--- config.mk ---
export PLATFORM = asap7
export DESIGN_NAME = tdm_demux8
export DESIGN_NICKNAME = d
export VERILOG_FILES = /design/src/rtl/tdm_demux8.sv
export SDC_FILE = /design/constraint.sdc
export NUM_CORES = 1
export LEC_CHECK = 0
export ABC_CLOCK_PERIOD_IN_PS = 460
export BUFFER_PORTS_ARGS = -buffer_cell BUFx3_ASAP7_75t_R
export CORE_ASPECT_RATIO = 0.5
export CORE_MARGIN = 1
export CORE_UTILIZATION = 30
export CORNER = TC
export DETAILED_ROUTE_END_ITERATION = 12
export GPL_TIMING_DRIVEN = 1
export PLACE_DENSITY_LB_ADDON = 0.05
export SYNTH_ARGS = -nofsm -noshare
export SYNTH_HDL_FRONTEND = slang
export SYNTH_SLANG_ARGS = --single-unit
--- constraint.sdc ---
# times in ps, capacitances in fF
create_clock -name Clock -period 460 [get_ports Clock]
set_clock_uncertainty 5 [all_clocks]
set_input_delay 46 -clock Clock [delete_from_list [all_inputs] [get_ports Clock]]
set_output_delay 46 -clock Clock [all_outputs]
set_load 1 [all_outputs]
--- src/rtl/tdm_demux8.sv ---
// Receive-side 8-channel TDM demultiplexer: steers serial samples into a shadow bank via a
// one-hot slot decoder and publishes each complete frame with a one-cycle valid pulse.
module tdm_demux8 #(
  parameter int unsigned W = 1
) (
  input  logic           Clock,
  input  logic           Resetn,
  input  logic [W-1:0]   f,
  input  logic           sync,
  input  logic           En,
  output logic [8*W-1:0] w,
  output logic [2:0]     s,
  output logic           valid,
  output logic           err,
  output logic           locked
);

  typedef enum logic [0:0] {StHunt, StRun} state_e;

  state_e         state_q, state_d;
  logic [8*W-1:0] shadow_q;
  logic [8*W-1:0] w_q, w_d;
  logic [2:0]     s_q, s_d;
  logic           valid_q, valid_d;
  logic           err_q, err_d;
  logic           locked_q;

  logic           wr_en;
  logic [2:0]     wr_slot;
  logic [7:0]     slot_sel;

  // Next-state: decides which shadow slot (if any) is written and whether a frame completes.
  always_comb begin
    state_d = state_q;
    s_d     = s_q;
    w_d     = w_q;
    valid_d = 1'b0;
    err_d   = 1'b0;
    wr_en   = 1'b0;
    wr_slot = s_q;
    if (En) begin
      unique case (state_q)
        StHunt: begin
          if (sync) begin
            wr_en   = 1'b1;
            wr_slot = 3'd0;
            s_d     = 3'd1;
            state_d = StRun;
          end
        end
        StRun: begin
          if (s_q == 3'd0) begin
            if (sync) begin
              wr_en   = 1'b1;
              wr_slot = 3'd0;
              s_d     = 3'd1;
            end else begin
              err_d   = 1'b1;
              state_d = StHunt;
            end
          end else if (sync) begin
            // Early marker: abandon the partial frame and restart at slot 0.
            err_d   = 1'b1;
            wr_en   = 1'b1;
            wr_slot = 3'd0;
            s_d     = 3'd1;
          end else if (s_q == 3'd7) begin
            w_d     = {f, shadow_q[7*W-1:0]};
            valid_d = 1'b1;
            s_d     = 3'd0;
          end else begin
            wr_en   = 1'b1;
            s_d     = s_q + 3'd1;
          end
        end
        default: state_d = StHunt;
      endcase
    end
  end

  always_comb begin
    slot_sel = 8'd0;
    if (wr_en) slot_sel = 8'd1 << wr_slot;
  end

  always_ff @(posedge Clock or negedge Resetn) begin
    if (!Resetn) begin
      state_q  <= StHunt;
      shadow_q <= '0;
      w_q      <= '0;
      s_q      <= 3'd0;
      valid_q  <= 1'b0;
      err_q    <= 1'b0;
      locked_q <= 1'b0;
    end else begin
      state_q  <= state_d;
      w_q      <= w_d;
      s_q      <= s_d;
      valid_q  <= valid_d;
      err_q    <= err_d;
      locked_q <= (state_d == StRun);
      for (int k = 0; k < 8; k++) begin
        if (slot_sel[k]) shadow_q[k*W +: W] <= f;
      end
    end
  end

  assign w      = w_q;
  assign s      = s_q;
  assign valid  = valid_q;
  assign err    = err_q;
  assign locked = locked_q;

endmodule

### Word-level counts from Yosys, hierarchy flattened

Index checks and enable logic that the tools add are counted.

* add/subtract/negate cells: 1
* reduce and logical (&&, ||, !) cells: 2
* muxes and demuxes: 25
* shift operators: 1
* equality and inequality tests: 1
* bitwise logic cells: 3

Operators with widths (number)
* $mux W3: 6
* $mux W1: 15
* $mux W7: 1
* $shl A1 B3 Y7 const A: 1
* $pmux W3 S2: 1
* $reduce_and A5 Y1: 1
* $pmux W1 S2: 2
* $add A3 B1 Y3 const B: 1
* $eq A3 B3 Y1 const B: 1
* $logic_not A3 Y1: 1
* $not A1 Y1: 3

* bits of input ports: 5
* logic and storage cells: 45
* output and inout bits: 14
* bits in registers: 21

### Longest topological paths before layout

Gate-level depths: netlist of run 1.

* word-level depth: 7
* mapped depth: 6
* depth with buffers taken out: 4

### Least setup slack after synthesis of run 1

No wires, ideal clock.

* path kind: register -> register
* start: register s_q[1], in the netlist s[1]
* end: register w_q[1], in the netlist w[1]
* path buffers: 2
* slack: 208.8 ps
* clock period less this slack: 251.2 ps
* arrival: 221.8 ps
* cell stages (with the launch flop): 7
* setup time: 24.3 ps
* data required time: 430.7 ps
* path through: DFFASRHQNx1 -> BUFx6f -> OR2x2 -> OR5x1 -> BUFx6f -> AND2x2 -> AOI21x1

* longest elaborated chain between the ends: 3
* elaborated cells on any way between the ends: 4
* classes of those cells: 1 x eq/ne; 1 x bitwise; 2 x reduce/logical

RTL lines
* start, declared: line 23 `logic [2:0] s_q, s_d;`
* start signal, assigned: line 91 `s_q <= 3'd0;`
* start signal, assigned: line 98 `s_q <= s_d;`
* $logic_not A3 Y1: line 52 `if (s_q == 3'd0) begin`
* $not A1 Y1 (no line)
* $reduce_and A5 Y1 (no line) (*)
* end signal, assigned: line 97 `w_q <= w_d;`
* end, declared: line 22 `logic [8*W-1:0] w_q, w_d;`

Every way passes the cells marked *; elsewhere a longest branch is shown, timed or not.
A chain may end at the register's enable or synchronous reset.

### Final worst setup path of run 1

* start: register s_q[1], in the netlist s[1]
* end: register w_q[7], in the netlist w[7]

Same word-level chain as after synthesis.

==> results.yml, run 1 <==
clock_network:
  clock-root-buffer: "BUFx2"
  cts_inserted_buffers: 3
  cts_sinks: 21
  cts_buffer_depth: 2
  htreeDepth: 1
  cts.clk_slew.worst_paths_ps: 37
  worstSkewPairLatency_ps: 48
  cts_tree: "built"
  cts_resized: 0
  hold_buffers: 1
  post_cts.repair.setup_buffers: 0
setup_path:
  r2r_start: "s[1]$_DFFE_PN0P_"
  worstReg2RegEnd: "w[7]$_DFFE_PN0P_"
  crit_buf_inv: 1
  arrival_ps: 337
  start_kind: "register"
  regToRegSetupSlack_ps: 150
  cp_top_family: "simple AND/OR/NAND/NOR gates"
  crit_fanout: 11
  crit_chain: "OR2x2, OR5x1, INVx2, AO21x2"
  ff2ff_path_depth: 4
  worst_setup_path_end_kind: "register"
  cpMaxStageDelayCell: "DFFASRHQNx1"
  timing_worst_setup_path_type: "reg2reg"
  worst_ep_required_time_ps: 488
  cpPeakStageDelay_ps: 97
die:
  core_area_um2: 48.81
  rows: 18
  die-area_um2: 85.40
  start_util: 0.3139
  die_w_um: 12.11
  io_pins: 19
  die_y_um: 7.054
detailed_routing:
  routed_via_density: 5.663
  vias: 1008
  drtPass1Iterations: 2
  wl_um: 267
  post_drt_wl_per_cell_um: 1.500
  postRouteAntennaNets: 0
  drt_iter0_markers: 16
  drc: 0
global_routing:
  grt_pass1_vias: 888
  grt_pass1_wl_um: 436
  grt_max_degree: 22
  grt.overflow.total: 0
  grtUsageTotal: 0.04064
power:
  p_per_area_mw_per_mm2: 9296
  p_total_w: 0.0001742
  power.leakage_nw: 13.38
  peakVddDrop_mv: 1.997
placement:
  place_congestion: 0.4848
  placedCellCount: 173
  portBuffers: 18
  dp_hpwl_um: 197.8
  placed_cell_area_um2: 18.24
run_status:
  status: "finished clean"
yosys:
  synth_cell_types: 23
  synth_top_area_share: 0.5195
  yosys_warnings: 1
  syn-instance-count: 105
  ys_top_cells_by_count: "DFFASRHQNx1 (21), INVx1 (16), AND2x2 (9)"
  ys_top_cells_by_area: "DFFASRHQNx1 (52%), OA21x2 (5.3%), AND2x2 (5.1%)"
  avgSynthCellArea_um2: 0.1459
  synth_top_area_cell: "DFFASRHQNx1"
  seq_area_frac_synth: 0.5195
  synthesis.area_um2: 15.32
  yosysMostFrequentCell: "DFFASRHQNx1"
  ys_async_sr_fraction: 1.000
  ys.flop_type: "DFFASRHQNx1"
  synth.ff_latch_count: 21
final_layout:
  final_area_um2: 18.74
  post-route-util: 0.3838
  area_growth_pct: 22.26
  multiInputGateArea_um2: 5.919
  nets: 148
  diodes: 0
  final_layout_size_suffix_gt1_frac: 0.3451
  seqCellArea_um2: 7.961
  final_cells: 178
  num-fill-cells: 257
sta:
  maxSlewViolCount: 0
  hold_viol: 0
  setup-tns-final_ps: 0
  slew_headroom: 0.6984
  worstMarginPinSlew_ps: 96.50
  rsz0062_at_grt: "false"
  finalCritPeriodShare: 0.6730
  setup_viol: 0
  timing.final.crit_period_ps: 309.6
  clock.fmax_mhz: 3230
worst_hold_path:
  hp-class: "in2async"
run:
  cap_violations: 0
==> per-stage QoR <==
stage	hold WS, ps	setup slack, ps
after global routing	3.460	142.0
after global placement	48.74	159.3
after detailed placement	48.44	157.3
final	4.463	150.4
after CTS	4.459	150.8
after floorplan	19.84	208.8
==> placed cells by master (no fill, tap or decap) <==
| cell | synthesis | routed |
|---|---|---|
| AOI21x1 | 5 | 5 |
| OR2x2 | 4 | 4 |
| OR5x1 | 3 | 3 |
| AND2x2 | 9 | 9 |
| BUFx3 | 0 | 18 |
| INVx1 | 16 | 16 |
| DFFASRHQNx1 | 21 | 21 |
| BUFx2 | 4 | 4 |
| OR4x1 | 3 | 3 |
| AND4x1 | 1 | 1 |
| NAND2x1 | 7 | 7 |
| XNOR2x2 | 1 | 1 |
| AO21x2 | 1 | 1 |
| OR3x1 | 2 | 2 |
| AO21x1 | 4 | 4 |
| OAI21x1 | 3 | 3 |
| OA211x2 | 1 | 1 |
| OA21x2 | 8 | 8 |
| NOR2x1 | 4 | 4 |
| AND3x1 | 1 | 1 |
| TIEHIx1 | 1 | 21 |
| BUFx10 | 0 | 1 |
| NOR3x1 | 2 | 2 |
| INVx2 | 2 | 2 |
==> cells by family (layout without fill, tap and decap cells) <==
logic type,Yosys count,after routing,share of synthesized area
AOI/OAI and AO/OA,22,22,0.1513
xor gates and xnor gates,1,1,0.01047
buffers and inverters,24,41,0.09134
DFF,21,21,0.5195
other,1,21,0.002854
and+or+nand+nor,36,36,0.2245
==> layer usage <==
layer | routed length (µm) | GRT usage | vias up
M7 | 0 | 0 | -
M6 | 0 | 0 | 0
M5 | 9 | 0.01366 | 0
M4 | 15 | 0.02212 | 8
M3 | 103 | 0.06182 | 28
M2 | 139 | 0.1043 | 585
M1 | - | - | 387
==> power breakdown <==
group / internal, W / switching (W) / total [W] / leakage (nW)
sequential: 0.0000685 / 0.0000155 / 0.0000840 / 3.83
combinational: 0.0000327 / 0.0000246 / 0.0000573 / 9.04
clock: 0.0000158 / 0.0000170 / 0.0000328 / 0.512
==> sequential cells by signal, indices dropped and copies added (netlist names) <==
name      count
err           1
w             8
locked        1
valid         1
shadow_q      7
s             3
==> worst reg2reg max path, delay by kind of cell, from the launching register on <==
kind | cells | stage delay (ps)
buffers and inverters | 1 | 41
and+or+nand+nor | 2 | 122
DFF | 1 | 97
AOI/OAI and AO/OA | 1 | 30
==> how the worst max path moves through the flow <==
| stage | startpoint | end | slack [ps] | depth (start not counted) |
|---|---|---|---|---|
| final | s[1]$_DFFE_PN0P_ | w[7]$_DFFE_PN0P_ | 150 | 4 |
| after global routing | s[1]$_DFFE_PN0P_ | w[7]$_DFFE_PN0P_ | 142 | 4 |
| after CTS | s[1]$_DFFE_PN0P_ | w[7]$_DFFE_PN0P_ | 151 | 4 |
| after detailed placement | s[1]$_DFFE_PN0P_ | w[7]$_DFFE_PN0P_ | 157 | 4 |
| after global placement | s[1]$_DFFE_PN0P_ | w[7]$_DFFE_PN0P_ | 159 | 4 |
| after floorplan | s[1]$_DFFE_PN0P_ | w[1]$_DFFE_PN0P_ | 209 | 6 |
==> area by class of cell <==
class,count,area share
clock buffers,4,0.02257
inverters,18,0.04358
multi-input cells,59,0.3160
flip-flops and latches,21,0.4249
well taps,36,0.05603
tie cells,21,0.04903
repair buffers,19,0.08794
(Power assumes the default switching activity.)
==> run 2, diff against run 1 <==
--- a/config.mk
+++ b/config.mk
@@ -5,7 +5,7 @@
 export SDC_FILE = /design/constraint.sdc
 export NUM_CORES = 1
 export LEC_CHECK = 0
-export ABC_CLOCK_PERIOD_IN_PS = 460
+export ABC_CLOCK_PERIOD_IN_PS = 270
 export BUFFER_PORTS_ARGS = -buffer_cell BUFx3_ASAP7_75t_R
 export CORE_ASPECT_RATIO = 0.5
 export CORE_MARGIN = 1
==> constraint.sdc (replaced) <==
# times in ps, capacitances in fF
create_clock -name Clock -period 270 [get_ports Clock]
set_clock_uncertainty 5 [all_clocks]
set_input_delay 27 -clock Clock [delete_from_list [all_inputs] [get_ports Clock]]
set_output_delay 27 -clock Clock [all_outputs]
set_load 1 [all_outputs]
==> run 2 against run 1 <==
Effect of this change:
- sequential share of layout area fell by 1.5 points
- sequential power increased by 60%
- utilization rose by 1.4 points
- worst hold slack got worse by 1.2 ps
- die area is the same
- critical path type unchanged
- power is 76% higher
- global-route usage up 0.30 points
- critical path depth unchanged
- clock power is 73% higher
- setup slack got worse by 140 ps
- cell area is 3.6% higher
==> results.yml, run 2 (synthesis gave the netlist of run 1 again) <==
sta:
  worstMarginPinSlew_ps: 93.19
  setup-tns-final_ps: 0
  fin_hold_ws_ps: 3.286
  clock.fmax_mhz: 3831
  timing.final.crit_period_ps: 261.0
  setup_viol: 0
  finalCritPeriodShare: 0.9667
  slew_headroom: 0.7088
  hold_viol: 0
  fin_ws_ps: 8.979
  rsz0062_at_grt: "false"
  maxSlewViolCount: 0
final_layout:
  layout_commonest_cell: "BUFx3"
  num-fill-cells: 276
  diodes: 0
  area_growth_pct: 26.64
  final_cells: 186
  final_layout_size_suffix_gt1_frac: 0.3867
  post-route-util: 0.3976
  most-common-layout-cells: "BUFx3 (23), DFFASRHQNx1 (21), TIEHIx1 (21)"
  largest_reg_flops: 8
  nets: 156
setup_path:
  worst_setup_path_end_kind: "register"
  ff2ff_path_depth: 4
  cp_top_family: "simple AND/OR/NAND/NOR gates"
  arrival_ps: 291
  crit_chain: "OR2x2, OR5x2, INVx2, AO21x2"
  crit_fanout: 11
  worst_ep_required_time_ps: 300
  worstReg2RegEnd: "w[7]$_DFFE_PN0P_"
  start_kind: "register"
  cpMaxStageDelayCell: "OR5x2"
  regToRegSetupSlack_ps: 9
  r2r_start: "locked$_DFFE_PN0P_"
  timing_worst_setup_path_type: "reg2reg"
  cpPeakStageDelay_ps: 78
  crit_buf_inv: 1
clock_network:
  cts_inserted_buffers: 3
  cts_sinks: 21
  post_cts.repair.setup_buffers: 0
  cts_tree: "built"
  cts.clk_slew.worst_paths_ps: 37
  cts_buffer_depth: 2
  htreeDepth: 1
  worstSkewPairLatency_ps: 48
  clock-root-buffer: "BUFx2"
detailed_routing:
  drtPass1Iterations: 3
  wl_um: 278
  postRouteAntennaNets: 0
  drc: 0
  drt_iter0_markers: 8
  post_drt_wl_per_cell_um: 1.495
  vias: 1016
  routed_via_density: 5.462
die:
  die-area_um2: 85.40
  die_w_um: 12.11
  rows: 18
  core_area_um2: 48.81
  io_pins: 19
  start_util: 0.3139
  die_y_um: 7.054
power:
  power.leakage_nw: 14.37
  p_per_area_mw_per_mm2: 15770
  peakVddDrop_mv: 3.318
placement:
  pre_cts_slack_ps: 0.7165
  dp_hpwl_um: 202.4
  place_congestion: 0.4847
  portBuffers: 18
  placedCellCount: 178
global_routing:
  grt_max_degree: 22
  grt_pass1_vias: 981
  grt.overflow.total: 0
  grtUsageTotal: 0.04363
  grt_pass1_wl_um: 465
run_status:
  status: "finished clean"
worst_hold_path:
  whs_path_depth: 3
  hp-class: "in2reg"
  holdPathEnd: "err$_DFF_PN0_"
  worstHoldStart: "sync"
run:
  cap_violations: 0
-- run 2: timing repair --
item / in CTS / in global routing
hold buffers: 4 / 0
gates resized for setup: 1 / 0
setup endpoints to repair: 1 / 0
hold endpoints to repair: 27 / 0
-- run 2: power by group --
part | switching, W | internal [W] | leakage [nW]
registers | 0.0000175 | 0.000117 | 3.83
logic | 0.0000519 | 0.0000630 | 10.0
clock network | 0.0000299 | 0.0000270 | 0.512
total | 0.0000994 | 0.000207 | 14.4
-- run 2: layout make-up --
class	count	area, µm²	share of cell area
repair buffers	27	2.304	0.1187
tie cells	21	0.9185	0.04733
clock buffers	4	0.4228	0.02179
well taps	36	1.050	0.05409
inverters	18	0.8165	0.04207
flip-flops and latches	21	7.961	0.4102
multi-input cells	59	5.934	0.3058
-- run 2: metal layers --
layer,track usage,vias to the layer above,wire [µm]
M1,-,403,-
M2,0.1020,570,127
M3,0.07643,33,122
M4,0.02304,10,19
M5,0.01366,0,9
M6,0,0,0
M7,0,-,0
-- run 2: per-stage QoR --
step           area (µm²)  power [W]
2_1_floorplan       16.20  0.0002200
3_3_place_gp        18.68  0.0002532
3_5_place_dp        18.68  0.0002528
4_1_cts             19.41  0.0003092
5_1_grt             19.41  0.0003193
6_report            19.41  0.0003060
-- run 2: worst register-to-register path, stage delays in order (launching register included) --
cell	delay, ps
DFFASRHQNx1	67
OR2x2	31
OR5x2	78
INVx2	37
AO21x2	29
-- run 2: worst max path at each step --
stage | startpoint | slack [ps] | end | depth (start not counted)
2_1_floorplan | s[1]$_DFFE_PN0P_ | 19 | w[1]$_DFFE_PN0P_ | 6
3_3_place_gp | locked$_DFFE_PN0P_ | 4 | w[7]$_DFFE_PN0P_ | 4
3_5_place_dp | locked$_DFFE_PN0P_ | 0.7 | w[7]$_DFFE_PN0P_ | 4
4_1_cts | locked$_DFFE_PN0P_ | 9 | w[7]$_DFFE_PN0P_ | 4
5_1_grt | locked$_DFFE_PN0P_ | 3 | w[7]$_DFFE_PN0P_ | 4
6_report | locked$_DFFE_PN0P_ | 9 | w[7]$_DFFE_PN0P_ | 4
